## config.mk

```make
export PLATFORM = ihp-sg13g2
export DESIGN_NAME = uart_transmitter
export DESIGN_NICKNAME = d
export VERILOG_FILES = /design/src/rtl/uart_defs.sv /design/src/rtl/uart_tx_fifo.sv /design/src/rtl/uart_transmitter.sv
export SDC_FILE = /design/constraint.sdc
export NUM_CORES = 1
export LEC_CHECK = 0
export BUFFER_PORTS_ARGS = -buffer_cell sg13g2_buf_2
export CORE_MARGIN = 25
export CORE_UTILIZATION = 45
export CTS_CLUSTER_DIAMETER = 200
export DETAILED_ROUTE_END_ITERATION = 10
export MAX_ROUTING_LAYER = Metal4
export PLACE_DENSITY = 0.69
export SYNTH_ARGS = -nofsm -noshare
export SYNTH_HDL_FRONTEND = slang
export SYNTH_SLANG_ARGS = --single-unit
```

## constraint.sdc

```tcl
create_clock -name clk -period 1.2 [get_ports clk]
set_input_delay 0.06 -clock clk [delete_from_list [all_inputs] [get_ports clk]]
set_output_delay 0.06 -clock clk [all_outputs]
set_load 0.01 [all_outputs]
```

## src/rtl/uart_defs.sv

```systemverilog
// Shared UART definitions used by the transmitter and the receiver.
//   tx_state_e : frame FSM state encoding (IDLE=0, START=1, DATA=2, STOP=3)
//   DATA_BITS  : payload bits per frame
//   STOP_BITS  : stop bits per frame
//   clog2()    : ceiling log2 for sizing counters and pointers
package uart_defs;

   localparam int DATA_BITS = 8;
   localparam int STOP_BITS = 1;

   typedef enum logic [1:0] {
      IDLE  = 2'd0,
      START = 2'd1,
      DATA  = 2'd2,
      STOP  = 2'd3
   } tx_state_e;

   // Number of bits needed to count 0..value-1 (0 for value <= 1).
   function automatic int clog2(input int value);
      int r;
      int v;
      r = 0;
      v = value - 1;
      while (v > 0) begin
         r = r + 1;
         v = v >> 1;
      end
      return r;
   endfunction

endpackage

```

## src/rtl/uart_tx_fifo.sv

```systemverilog
// Circular byte buffer in front of the UART serialiser.
//   clk, rst_n : core clock, asynchronous active-low reset (empties the buffer)
//   push, din  : write din when push is high and the buffer is not full
//   full       : no free slot
//   pop, dout  : dout shows the oldest entry; pop discards it when not empty
//   empty      : no stored entry
// Pointers carry one extra wrap bit so full and empty are distinguishable
// without a separate occupancy counter.
module uart_tx_fifo
   import uart_defs::*;
#(
   parameter int DEPTH = 4,
   parameter int WIDTH = 8
) (
   input  logic             clk,
   input  logic             rst_n,
   input  logic             push,
   input  logic [WIDTH-1:0] din,
   output logic             full,
   input  logic             pop,
   output logic [WIDTH-1:0] dout,
   output logic             empty
);

   localparam int AW = clog2(DEPTH);

   logic [WIDTH-1:0] mem [DEPTH];
   logic [AW:0]      wr_ptr;
   logic [AW:0]      rd_ptr;
   logic             do_push;
   logic             do_pop;

   assign empty   = (wr_ptr == rd_ptr);
   assign full    = (wr_ptr[AW] != rd_ptr[AW]) && (wr_ptr[AW-1:0] == rd_ptr[AW-1:0]);
   assign do_push = push && !full;
   assign do_pop  = pop && !empty;
   assign dout    = mem[rd_ptr[AW-1:0]];

   always_ff @(posedge clk or negedge rst_n) begin
      if (!rst_n) begin
         wr_ptr <= '0;
         rd_ptr <= '0;
      end else begin
         if (do_push) wr_ptr <= wr_ptr + 1'b1;
         if (do_pop)  rd_ptr <= rd_ptr + 1'b1;
      end
   end

   // Storage needs no reset: the pointers alone decide what is valid.
   always_ff @(posedge clk) begin
      if (do_push) mem[wr_ptr[AW-1:0]] <= din;
   end

endmodule

```

## src/rtl/uart_transmitter.sv

```systemverilog
// UART transmitter: buffers bytes from the CPU write path and sends each as
// an 8N1 frame (start 0, 8 data bits LSB first, stop 1) at BAUD_RATE.
//   clk, rst_n    : core clock, asynchronous active-low reset
//   data_in       : byte to transmit
//   data_in_valid : producer offers data_in this cycle
//   data_in_ready : buffer can accept a byte (buffer not full)
//   serial_out    : serial line, idle high, driven from a flop
//   tx_busy       : frame in progress or bytes still buffered
//   fsm_state     : current frame FSM state, for observation
//
// Handshake: a byte is taken on a rising clk edge where data_in_valid and
// data_in_ready are both high. data_in_ready depends only on registered
// buffer state, never on data_in_valid; the producer holds data_in and
// data_in_valid steady until the byte is taken.
module uart_transmitter
   import uart_defs::*;
#(
   parameter int CLOCK_FREQ = 50_000_000,
   parameter int BAUD_RATE  = 115_200,
   parameter int FIFO_DEPTH = 4
) (
   input  logic       clk,
   input  logic       rst_n,
   input  logic [7:0] data_in,
   input  logic       data_in_valid,
   output logic       data_in_ready,
   output logic       serial_out,
   output logic       tx_busy,
   output tx_state_e  fsm_state
);

   localparam int N     = CLOCK_FREQ / BAUD_RATE;
   localparam int CNT_W = (clog2(N) < 1) ? 1 : clog2(N);
   localparam logic [CNT_W-1:0] CNT_LAST  = CNT_W'(N - 1);
   localparam logic [2:0]       DATA_LAST = 3'(DATA_BITS - 1);
   localparam logic [2:0]       STOP_LAST = 3'(STOP_BITS - 1);

   tx_state_e        state, state_n;
   logic [CNT_W-1:0] cnt, cnt_n;
   logic [2:0]       idx, idx_n;
   logic [7:0]       shift, shift_n;
   logic             serial_q, serial_n;
   logic             bit_end;

   logic             fifo_full;
   logic             fifo_empty;
   logic             fifo_pop;
   logic [7:0]       fifo_dout;

   uart_tx_fifo #(
      .DEPTH (FIFO_DEPTH),
      .WIDTH (8)
   ) u_fifo (
      .clk   (clk),
      .rst_n (rst_n),
      .push  (data_in_valid),
      .din   (data_in),
      .full  (fifo_full),
      .pop   (fifo_pop),
      .dout  (fifo_dout),
      .empty (fifo_empty)
   );

   assign bit_end       = (cnt == CNT_LAST);
   assign data_in_ready = !fifo_full;
   assign tx_busy       = (state != IDLE) || !fifo_empty;
   assign serial_out    = serial_q;
   assign fsm_state     = state;

   always_ff @(posedge clk or negedge rst_n) begin
      if (!rst_n) begin
         state    <= IDLE;
         cnt      <= '0;
         idx      <= '0;
         shift    <= '0;
         serial_q <= 1'b1;
      end else begin
         state    <= state_n;
         cnt      <= cnt_n;
         idx      <= idx_n;
         shift    <= shift_n;
         serial_q <= serial_n;
      end
   end

   always_comb begin
      state_n  = state;
      cnt_n    = cnt;
      idx_n    = idx;
      shift_n  = shift;
      fifo_pop = 1'b0;
      serial_n = 1'b1;

      case (state)
         IDLE: begin
            cnt_n = '0;
            idx_n = '0;
            if (!fifo_empty) begin
               fifo_pop = 1'b1;
               shift_n  = fifo_dout;
               state_n  = START;
            end
         end
         START: begin
            if (bit_end) begin
               cnt_n   = '0;
               idx_n   = '0;
               state_n = DATA;
            end else begin
               cnt_n = cnt + CNT_W'(1);
            end
         end
         DATA: begin
            if (bit_end) begin
               cnt_n   = '0;
               shift_n = {1'b0, shift[7:1]};
               idx_n   = idx + 3'd1;
               if (idx == DATA_LAST) begin
                  idx_n   = '0;
                  state_n = STOP;
               end
            end else begin
               cnt_n = cnt + CNT_W'(1);
            end
         end
         STOP: begin
            if (bit_end) begin
               cnt_n = '0;
               idx_n = idx + 3'd1;
               if (idx == STOP_LAST) begin
                  idx_n = '0;
                  // Chain straight into the next start bit when more bytes wait.
                  if (!fifo_empty) begin
                     fifo_pop = 1'b1;
                     shift_n  = fifo_dout;
                     state_n  = START;
                  end else begin
                     state_n = IDLE;
                  end
               end
            end else begin
               cnt_n = cnt + CNT_W'(1);
            end
         end
         default: state_n = IDLE;
      endcase

      // Line level is computed from the next state so the flop shows the
      // new bit in the same cycle the FSM enters it.
      case (state_n)
         START:   serial_n = 1'b0;
         DATA:    serial_n = shift_n[0];
         default: serial_n = 1'b1;
      endcase
   end

endmodule

```

## ihp-sg13g2_excerpts/config.mk

```make
# Excerpt of ihp-sg13g2/config.mk
# A value set with ?= is a default, which the design's own settings replace.
export DONT_USE_CELLS += \
sg13g2_lgcp_1 \
sg13g2_sighold \
sg13g2_slgcp_1 \
sg13g2_dfrbp_2
export IO_PLACER_V ?= Metal2
export IO_PLACER_H ?= Metal3
export MIN_ROUTING_LAYER    ?= Metal2
export MAX_ROUTING_LAYER    ?= Metal5
```

## ihp-sg13g2_excerpts/tech.lef

```lef
# Excerpt of ihp-sg13g2/lef/sg13g2_tech.lef
LAYER Metal1
  TYPE ROUTING ;
  DIRECTION HORIZONTAL ;
  PITCH 0.42 ;
  WIDTH 0.16 ;
END Metal1
LAYER Metal2
  TYPE ROUTING ;
  DIRECTION VERTICAL ;
  PITCH 0.48 ;
  WIDTH 0.20 ;
END Metal2
LAYER Metal3
  TYPE ROUTING ;
  DIRECTION HORIZONTAL ;
  PITCH 0.42 ;
  WIDTH 0.20 ;
END Metal3
LAYER Metal4
  TYPE ROUTING ;
  DIRECTION VERTICAL ;
  PITCH 0.48 ;
  WIDTH 0.20 ;
END Metal4
LAYER Metal5
  TYPE ROUTING ;
  DIRECTION HORIZONTAL ;
  PITCH 0.42 ;
  WIDTH 0.20 ;
END Metal5
# Excerpt of ihp-sg13g2/lef/sg13g2_stdcell.lef
SITE CoreSite
  CLASS CORE ;
  SIZE 0.48 BY 3.78 ;
END CoreSite
```

## ihp-sg13g2_excerpts/setRC.tcl

```tcl
# Excerpt of ihp-sg13g2/setRC.tcl
# kohm/um and pF/um, for estimates until the routed wires are extracted.
set_layer_rc -layer Metal2 -resistance 2.53519E-03 -capacitance 1.69121E-04
set_layer_rc -layer Metal3 -resistance 1.54329E-03 -capacitance 1.82832E-04
set_layer_rc -layer Metal4 -resistance 6.31424E-04 -capacitance 1.66454E-04
set_layer_rc -layer Metal5 -resistance 6.84051E-04 -capacitance 8.57431E-05
set_wire_rc -signal -resistance 2.07259E-03 -capacitance 1.73072E-04
set_wire_rc -clock -resistance 2.48603E-03 -capacitance 1.44812E-04
```

## ihp-sg13g2_excerpts/cells.lib

```liberty
/* Excerpt of the cell library that the flow read, with its values unchanged. Cells: for some kinds
   of gate, the type with the most instances after synthesis. Some cells of the worst setup path
   after layout are included. Some of that path's arcs have their delay table, with only the index
   points near the path's slews and loads. Of an arc's conditions, only those that set its delay on
   the path are kept. Further tables are examples, with their first few index points only. Other
   cells, attributes and tables are omitted. */
/* ihp-sg13g2/lib/sg13g2_stdcell_typ_1p20V_25C.lib */
library (sg13g2_stdcell_typ_1p20V_25C) {
  delay_model : table_lookup;
  capacitive_load_unit (1,pf);
  leakage_power_unit : "1pW";
  time_unit : "1ns";
  voltage_unit : "1V";
  nom_temperature : 25;
  nom_voltage : 1.2;
  operating_conditions (sg13g2_stdcell_typ_1p20V_25C) {
    process : 1;
    temperature : 25;
    voltage : 1.2;
  }
  lu_table_template (TIMING_DELAY_7x7ds1) {
    variable_1 : input_net_transition;
    variable_2 : total_output_net_capacitance;
  }
  power_lut_template (passive_POWER_7x1ds1) {
    variable_1 : input_transition_time;
  }
  cell (sg13g2_a21o_2) {
    area : 14.5152;
    pin (X) {
      direction : "output";
      function : "((A1*A2)+B1)";
      timing () {
        related_pin : "A1";
        timing_sense : positive_unate;
        timing_type : combinational;
        when : "!B1";
        cell_rise (TIMING_DELAY_7x7ds1) {
          index_1 ("0.0186, 0.0966, 0.174");
          index_2 ("0.001, 0.0468");
          values ( \
            "0.086373, 0.163742", \
            "0.124011, 0.201969", \
            "0.15128, 0.230672" \
          );
        }
      }
    }
    pin (A1) {
      direction : "input";
      capacitance : 0.00289873;
      rise_capacitance : 0.00286464;
      fall_capacitance : 0.00293283;
    }
    pin (A2) {
      direction : "input";
      capacitance : 0.00289238;
      rise_capacitance : 0.00291945;
      fall_capacitance : 0.00286531;
    }
    pin (B1) {
      direction : "input";
      capacitance : 0.00274853;
      rise_capacitance : 0.00279527;
      fall_capacitance : 0.00270179;
    }
  }
  cell (sg13g2_and2_2) {
    area : 10.8864;
    pin (X) {
      direction : "output";
      function : "(A*B)";
      timing () {
        related_pin : "B";
        timing_sense : positive_unate;
        timing_type : combinational;
        cell_rise (TIMING_DELAY_7x7ds1) {
          index_1 ("0.0186, 0.0966");
          index_2 ("0.001, 0.0468");
          values ( \
            "0.0863817, 0.164218", \
            "0.119986, 0.198528" \
          );
        }
      }
    }
    pin (A) {
      direction : "input";
      capacitance : 0.00253864;
      rise_capacitance : 0.00254264;
      fall_capacitance : 0.00253463;
    }
    pin (B) {
      direction : "input";
      capacitance : 0.00255322;
      rise_capacitance : 0.00261141;
      fall_capacitance : 0.00249503;
    }
  }
  cell (sg13g2_buf_1) {
    area : 7.2576;
    pin (X) {
      direction : "output";
      function : "A";
      timing () {
        related_pin : "A";
        timing_sense : positive_unate;
        timing_type : combinational;
        cell_rise (TIMING_DELAY_7x7ds1) {
          index_1 ("0.0186, 0.0966");
          index_2 ("0.001, 0.0234, 0.039");
          values ( \
            "0.0497009, 0.115315, 0.158891", \
            "0.0829743, 0.149228, 0.192875" \
          );
        }
      }
    }
    pin (A) {
      direction : "input";
      capacitance : 0.00226339;
      rise_capacitance : 0.00229273;
      fall_capacitance : 0.00223405;
    }
  }
  cell (sg13g2_dfrbpq_1) {
    area : 48.9888;
    cell_leakage_power : 510.516;
    pin (Q) {
      direction : "output";
      function : "IQ";
    }
    pin (CLK) {
      direction : "input";
      capacitance : 0.00276968;
      rise_capacitance : 0.00296935;
      fall_capacitance : 0.00253673;
      internal_power () {
        rise_power (passive_POWER_7x1ds1) {
          index_1 ("0.0186, 0.0966, 0.174");
          values ( \
            "0.0110468, 0.0106605, 0.0106869" \
          );
        }
      }
    }
    pin (D) {
      direction : "input";
      capacitance : 0.00141962;
      rise_capacitance : 0.00140953;
      fall_capacitance : 0.00142972;
    }
    pin (RESET_B) {
      direction : "input";
      capacitance : 0.00508666;
      rise_capacitance : 0.00509659;
      fall_capacitance : 0.00507838;
    }
    ff (IQ,IQN) {
      clear : "RESET_B'";
      clocked_on : "CLK";
      next_state : "D";
    }
  }
  cell (sg13g2_mux2_1) {
    area : 18.144;
    cell_leakage_power : 246.339;
    pin (X) {
      direction : "output";
      function : "(!S*A0)+(S*A1)";
    }
    pin (A0) {
      direction : "input";
      capacitance : 0.00278055;
      rise_capacitance : 0.00282301;
      fall_capacitance : 0.00273808;
    }
    pin (A1) {
      direction : "input";
      capacitance : 0.00288461;
      rise_capacitance : 0.0029269;
      fall_capacitance : 0.00284232;
    }
    pin (S) {
      direction : "input";
      capacitance : 0.00505031;
      rise_capacitance : 0.00509659;
      fall_capacitance : 0.00500403;
    }
  }
  cell (sg13g2_nand2_1) {
    area : 7.2576;
    cell_leakage_power : 81.2456;
    pin (Y) {
      direction : "output";
      function : "!(A*B)";
    }
    pin (A) {
      direction : "input";
      capacitance : 0.00288593;
      rise_capacitance : 0.00292764;
      fall_capacitance : 0.00284422;
    }
    pin (B) {
      direction : "input";
      capacitance : 0.00297812;
      rise_capacitance : 0.00309603;
      fall_capacitance : 0.0028602;
    }
  }
  cell (sg13g2_nand3_1) {
    area : 9.072;
    pin (Y) {
      direction : "output";
      function : "!(A*B*C)";
      timing () {
        related_pin : "B";
        timing_sense : negative_unate;
        timing_type : combinational;
        cell_fall (TIMING_DELAY_7x7ds1) {
          index_1 ("0.0186, 0.0966");
          index_2 ("0.001, 0.0234");
          values ( \
            "0.0533148, 0.188643", \
            "0.0793009, 0.223065" \
          );
        }
      }
    }
    pin (A) {
      direction : "input";
      capacitance : 0.00287977;
      rise_capacitance : 0.00291574;
      fall_capacitance : 0.0028438;
    }
    pin (B) {
      direction : "input";
      capacitance : 0.00300949;
      rise_capacitance : 0.00311491;
      fall_capacitance : 0.00290407;
    }
    pin (C) {
      direction : "input";
      capacitance : 0.00297917;
      rise_capacitance : 0.00310025;
      fall_capacitance : 0.00285809;
    }
  }
  cell (sg13g2_nor2_1) {
    area : 7.2576;
    cell_leakage_power : 82.9235;
    pin (Y) {
      direction : "output";
      function : "!(A+B)";
    }
    pin (A) {
      direction : "input";
      capacitance : 0.00304068;
      rise_capacitance : 0.00301218;
      fall_capacitance : 0.00306918;
    }
    pin (B) {
      direction : "input";
      capacitance : 0.00291906;
      rise_capacitance : 0.00299277;
      fall_capacitance : 0.00284534;
    }
  }
  cell (sg13g2_nor4_2) {
    area : 21.7728;
    pin (Y) {
      direction : "output";
      function : "!(A+B+C+D)";
      timing () {
        related_pin : "A";
        timing_sense : negative_unate;
        timing_type : combinational;
        cell_rise (TIMING_DELAY_7x7ds1) {
          index_1 ("0.0186, 0.0966");
          index_2 ("0.001, 0.0468, 0.078");
          values ( \
            "0.111204, 0.386114, 0.570494", \
            "0.13666, 0.41212, 0.597162" \
          );
        }
      }
    }
    pin (A) {
      direction : "input";
      capacitance : 0.00575888;
      rise_capacitance : 0.00569235;
      fall_capacitance : 0.0058254;
    }
    pin (B) {
      direction : "input";
      capacitance : 0.00571716;
      rise_capacitance : 0.00569981;
      fall_capacitance : 0.0057345;
    }
    pin (C) {
      direction : "input";
      capacitance : 0.00567206;
      rise_capacitance : 0.00570015;
      fall_capacitance : 0.00564397;
    }
    pin (D) {
      direction : "input";
      capacitance : 0.00553397;
      rise_capacitance : 0.00571868;
      fall_capacitance : 0.00534926;
    }
  }
  cell (sg13g2_xnor2_1) {
    area : 14.5152;
    pin (Y) {
      direction : "output";
      function : "!(A^B)";
      timing () {
        related_pin : "B";
        timing_sense : positive_unate;
        timing_type : combinational;
        when : "A";
        cell_fall (TIMING_DELAY_7x7ds1) {
          index_1 ("0.0186, 0.0966, 0.174");
          index_2 ("0.001, 0.0234");
          values ( \
            "0.0719399, 0.16319", \
            "0.103958, 0.197621", \
            "0.124748, 0.219568" \
          );
        }
      }
    }
    pin (A) {
      direction : "input";
      capacitance : 0.00562179;
      rise_capacitance : 0.00565498;
      fall_capacitance : 0.0055886;
    }
    pin (B) {
      direction : "input";
      capacitance : 0.00508831;
      rise_capacitance : 0.00510961;
      fall_capacitance : 0.00506701;
    }
  }
}
```

# Word-level counts from Yosys, hierarchy flattened
# Memories as Yosys holds them, arrays and structs flattened.
# Cells that the tools add are included.
[totals]
ff_bits = 29
ram_bits = 32
inputBits = 11
word_cells = 68
n_memories = 1
[op_classes]
n_addsub = 4
n_eq_ne = 14
muxes = 28
reduce_logical = 13
[mem_list]
columns = ["name", "depth", "width", "rd", "rd_clocked_by_memory_dff", "wr", "line_no", "rtl"]
rows = [
  ["u_fifo.mem", 4, 8, 1, 0, 1, "uart_tx_fifo.sv:27", "logic [WIDTH-1:0] mem [DEPTH];"],
]
[op_table]
columns = ["cell", "n"]
rows = [
  ["8-bit two-way mux", 4],
  ["8-bit case mux with 3 select lines", 1],
  ["9-bit case mux with 2 select lines", 1],
  ["3-bit two-way mux", 5],
  ["2-bit two-way mux", 6],
  ["3-bit case mux with 4 select lines", 1],
  ["3-bit by 1-bit adder with 3-bit output, second input constant", 3],
  ["9-bit by 1-bit adder with 9-bit output, second input constant", 1],
  ["9-bit == test, second input constant", 1],
  ["9-bit two-way mux", 1],
  ["2-bit inequality test, second input constant", 4],
  ["2-bit case mux with 4 select lines", 1],
  ["2-bit == test, second input constant", 3],
  ["1-bit two-way mux", 6],
  ["2-bit by 1-bit == test with 1-bit output, second input constant", 2],
  ["1-bit case mux with 2 select lines", 2],
  ["4-bit AND reduction", 1],
  ["3-bit == test", 1],
  ["3-bit == test, second input constant", 1],
  ["1-bit logical AND", 3],
  ["3-bit logical NOT", 1],
  ["3-bit AND reduction", 1],
  ["3-bit nonzero test", 1],
  ["3-bit OR reduction", 1],
  ["other kinds (6)", 7],
]

# Depth between registers and ports, before layout
[logic_depth]
depth_word = 7
mapped_depth = 9
ltp_nobuf = 6

# Hierarchy
# A second synthesis with hierarchy kept.
[unflattened]
cells_unflattened = 254
hier_area_um2 = 5408.4
[by_module_without_submodules]
columns = ["mod", "instances", "cells_per_inst", "area_per_inst_um2", "seq_area_each_um2"]
rows = [
  ["uart_tx_fifo", 1, 117, 3169.8, 1861.6],
  ["uart_transmitter", 1, 137, 2238.7, 1126.7],
]

# Worst setup path after synthesis
# Ideal clock, no wire load.
[synth_path]
path_type = "register to register"
from = "register cnt[0]"
to = "register u_fifo.rd_ptr[2]"
setup_time_ps = 123
t_arrival_ps = 1058
t_required_ps = 1077
path_slack_ps = 19
stages_incl_launch_ff = 9
synth_period_minus_slack_ps = 1181
path_cell_list = "dfrbpq_1 -> nand2b_1 -> nor4_2 -> buf_8 -> a21o_2 -> and2_2 -> buf_8 -> nand3_1 -> xnor2_1"
[synth_via]
elab_chain_len = 4
[synth_rtl]
columns = ["item", "line_no", "rtl"]
rows = [
  ["start, declared", "uart_transmitter.sv:39", "logic [CNT_W-1:0] cnt, cnt_n;"],
  ["start signal, assigned", "uart_transmitter.sv:79", "cnt <= cnt_n;"],
  ["9-bit == test", "uart_transmitter.sv:64", "assign bit_end = (cnt == CNT_LAST);"],
  ["1-bit two-way mux", "uart_transmitter.sv:127", "if (bit_end) begin"],
  ["1-bit case mux with 2 select lines", "uart_transmitter.sv:94", "case (state)"],
  ["1-bit logical AND", "uart_tx_fifo.sv:36", "assign do_pop = pop && !empty;"],
  ["end signal, assigned", "uart_tx_fifo.sv:45", "if (do_pop) rd_ptr <= rd_ptr + 1'b1;"],
  ["end, declared", "uart_tx_fifo.sv:29", "logic [AW:0] rd_ptr;"],
]
# Every way passes these cells.
# A chain may end at the register's enable or synchronous reset.

# Worst setup path after layout
[layout_path]
from = "register cnt[2]"
to = "register u_fifo.rd_ptr[2]"
# Same word-level chain as after synthesis.

# Cells and area after synthesis, for the excerpt's cell types
[synth_cells_by_type]
columns = ["cell_type", "n", "total_area_um2"]
rows = [
  ["dfrbpq_1", 61, 2988.3],
  ["mux2_1", 34, 616.9],
  ["nand2_1", 28, 203.2],
  ["nor2_1", 13, 94.3],
  ["xnor2_1", 10, 145.2],
  ["nand3_1", 10, 90.7],
  ["buf_1", 2, 14.5],
  ["nor4_2", 1, 21.8],
  ["a21o_2", 1, 14.5],
  ["and2_2", 1, 10.9],
  ["other types (26)", 80, 1157.3],
  ["total", 241, 5357.6],
]

# Worst setup path after layout, arc by arc
# With extracted wires. A load is pins plus wire; the timer also models wire resistance, so a delay can differ from the table's value at that load.
[layout_launch]
path_type = "register to register"
launch_clk_at_ns = 0.3274
[layout_arcs]
columns = ["cell_type", "pins", "edges", "input_wire_delay_ns", "in_slew_ns", "fanout", "load_cap_pF", "arc_delay_ns"]
rows = [
  ["dfrbpq_1", "CLK->Q", "rise->fall", 0.0000, 0.0306, 2, 0.0058, 0.1719],
  ["nand2b_1", "A_N->Y", "fall->fall", 0.0000, 0.0274, 1, 0.0108, 0.1084],
  ["nor4_2", "A->Y", "fall->rise", 0.0002, 0.0760, 1, 0.0033, 0.1437],
  ["buf_2", "A->X", "rise->rise", 0.0000, 0.0954, 6, 0.0237, 0.1280],
  ["buf_1", "A->X", "rise->rise", 0.0002, 0.0596, 2, 0.0092, 0.0913],
  ["a21o_2", "A1->X", "rise->rise", 0.0001, 0.0470, 2, 0.0081, 0.1121],
  ["and2_2", "B->X", "rise->rise", 0.0001, 0.0346, 5, 0.0226, 0.1298],
  ["nand3_1", "B->Y", "rise->fall", 0.0003, 0.0617, 1, 0.0069, 0.1044],
  ["xnor2_1", "B->Y", "fall->fall", 0.0000, 0.0953, 1, 0.0042, 0.1168],
]
[layout_path_end]
t_arrival_ns = 1.4349
t_required_ns = 1.4088
path_slack_ns = -0.0260

==> impl_metrics.json <==
{
  "grt_max_degree": 17,
  "io_pins": 16,
  "startpoint_type": "flip-flop",
  "synth_area_leaders": "dfrbpq_1, mux2_1, mux4_1",
  "start_util": 0.467,
  "cts-root-buf": "buf_4",
  "wl_metal2_um": 4200,
  "die_area_um2": 25300,
  "numCtsBuffers": 17,
  "die_width_um": 159,
  "use_metal3": 0.0766,
  "nets": 354,
  "drv_fanout": 1,
  "grt_pass1_wl_um": 13000,
  "maxCapViolCount": 0,
  "first_pass_iters": 6,
  "syn_area_um2": 5360,
  "tap_cells": 0,
  "cts_sinks": 61,
  "layout-drive-gt1-share": 0.160,
  "fin_crit_sh": 1.02,
  "worst_slew_pin_slew_ns": 0.236,
  "vias": 1944,
  "grt_pass1_vias": 2134,
  "first_iter_violations": 113,
  "grt.metal2_usage": 0.108,
  "cp-end-kind": "flip-flop",
  "antenna_found_initial": 0,
  "fillers": 594,
  "hold_viol_final": 0,
  "power.total_mw": 7.18,
  "wl_metal4_um": 54,
  "outcome": "finished with violations",
  "rows": 28,
  "routed-wl-metal3_um": 3490,
  "route.detailed.drc": 0,
  "syn-mean-instance-area_um2": 22.2,
  "synthCells": 241,
  "multiInputGateArea_um2": 2070,
  "post-route-min-period_ns": 1.23,
  "yosys_warnings": 1,
  "gr-total-overflow": 0,
  "grt_most_used_layer": "Metal2",
  "slew_viol_final": 0,
  "synthDominantCellAreaShare": 0.558,
  "finalClockSkew_ns": 0.00449,
  "hp-class": "flip-flop to flip-flop",
  "yosysSeqAreaShare": 0.558,
  "path_class": "flip-flop to flip-flop",
  "h-tree-depth": 4,
  "antenna_cells": 0,
  "core_um2": 11500,
  "violations": "max-fanout violations, negative setup slack",
  "io_buffers": 15,
  "dp_cells": 307,
  "synth-seq-cells": 61,
  "stdcell_count": 344,
  "yosysTopAreaCell": "dfrbpq_1",
  "path_clk_slew_ns": 0.03,
  "post_drt_wl_per_cell_um": 22.5,
  "ant_nets": 0,
  "synth_ff_type": "dfrbpq_1",
  "ir_drop_mv": 12.7,
  "cts_tree": "done",
  "rsz0062_at_grt": "true",
  "setup_viol": 6,
  "dpl.hpwl_um": 5520,
  "regArea_um2": 3000,
  "arrival_ns": 1.43,
  "slew_headroom": 0.906,
  "setup_ws_ns": -0.0261,
  "cp_max_fo": 6,
  "die_y_um": 159,
  "fin_util": 0.558,
  "grt_use_total": 0.0629,
  "ys_types": 36,
  "clock_path_buffers": 2,
  "syn_to_final_growth_pct": 19.6,
  "use_metal4": 0,
  "vias_per_cell": 5.65,
  "insertion_delay_ns": 0.33,
  "tns_ns": -0.0893,
  "finalWirelength_um": 7750,
  "p_per_area_nw_per_um2": 1120,
  "required_ns": 1.41,
  "leakagePower_nw": 361,
  "fmax_mhz": 816,
  "gp_congestion": 0.591
}
-- power breakdown --
| part | switching, mW | internal (mW) |
|---|---|---|
| sequential | 0.249 | 3.79 |
| combinational | 0.588 | 0.985 |
| clock | 0.556 | 1.01 |
| total | 1.39 | 5.79 |
-- registers in the layout, indices dropped and copies added (netlist names) --
signal,count
idx,3
shift,8
u_fifo.mem,32
u_fifo.wr_ptr,3
serial_out,1
cnt,9
fsm_state,2
u_fifo.rd_ptr,3
-- layout by cell type (no fill, tap or decap), drive strengths merged, types with 5 or more instances in the layout --
master and count:
xnor2 10, mux4 8, dlygate4sd3 10, inv 12
mux2 34, nand2 28, xor2 7, buf 73
dfrbpq 61, o21ai 5, tiehi 32, a22oi 8
nand3 10, nor2 14
-- repair_timing --
action                                  4_1_cts  5_1_grt
pin swaps                                     3        6
endpoints found under the hold margin        36        0
gates resized for setup                       4        2
setup buffers                                 2        6
hold buffers                                 10        0
endpoints found under the setup margin        1       17
-- path summary, 6_finish.rpt --
check / startpoint / end / slack (ns) / depth (start not counted)
worst max-delay path: cnt[2] / u_fifo.rd_ptr[2] / -0.03 / 8
worst min-delay path: u_fifo.wr_ptr[2] / u_fifo.wr_ptr[2] / 0.28 / 1
worst max register to register: cnt[2] / u_fifo.rd_ptr[2] / -0.03 / 8
worst min register to register: u_fifo.wr_ptr[2] / u_fifo.wr_ptr[2] / 0.28 / 1
max in group asynchronous: rst_n / cnt[4] / 0.57 / 3
min in group asynchronous: rst_n / serial_out / 0.32 / 2
-- synthesized netlist by cell type, types with 2 or more instances --
cell type  count
xnor2_1       10
nor3_2         2
dfrbpq_1      61
inv_1          9
or2_1          3
and2_1         3
xor2_1         7
buf_8          5
buf_2          3
a22oi_1        8
buf_1          2
nand3_1       10
nand2b_1       3
nor2_1        13
nand4_1        4
mux4_1         8
buf_4          3
mux2_1        34
nand2_1       28
nor2b_1        2
o21ai_1        5
a21oi_1        2
nand3b_1       3
-- layer usage --
metal | share of wire | up-vias
Metal1 | - | 1065
Metal2 | 0.54 | 865
Metal3 | 0.45 | 14
Metal4 | 0.0070 | 0
Metal5 | 0 | -
-- metrics by stage --
stage	setup slack [ns]	cell area, um2	hold WS [ns]
after floorplan	0.0192	5580	0.157
after global placement	0.0393	5770	0.273
after detailed placement	0.0147	5770	0.275
after CTS	0.00600	6360	0.283
after global routing	-0.107	6410	0.287
final	-0.0261	6410	0.281
-- cell type report --
type,count,area share
Clock inverter,3,0.00255
Inverter,9,0.00764
Clock buffer,17,0.0611
Tie cell,32,0.0362
Timing Repair Buffer,66,0.102
Multi-Input combinational cell,156,0.323
Sequential cell,61,0.467
-- critical path, stage by stage (launching register included) --
cell      delay, ns
dfrbpq_1       0.17
nand2b_1       0.11
nor4_2         0.14
buf_2          0.13
buf_1          0.09
a21o_2         0.11
and2_2         0.13
nand3_1        0.10
xnor2_1        0.12
-- cells by family after synthesis --
kind of cell | synth area share
compound gates | 0.0386
xor+xnor | 0.0461
buf+inv | 0.0555
flops | 0.558
mux | 0.172
other cells | 0.00135
simple gates | 0.129
Note: power is estimated with default switching activity, not from simulation.
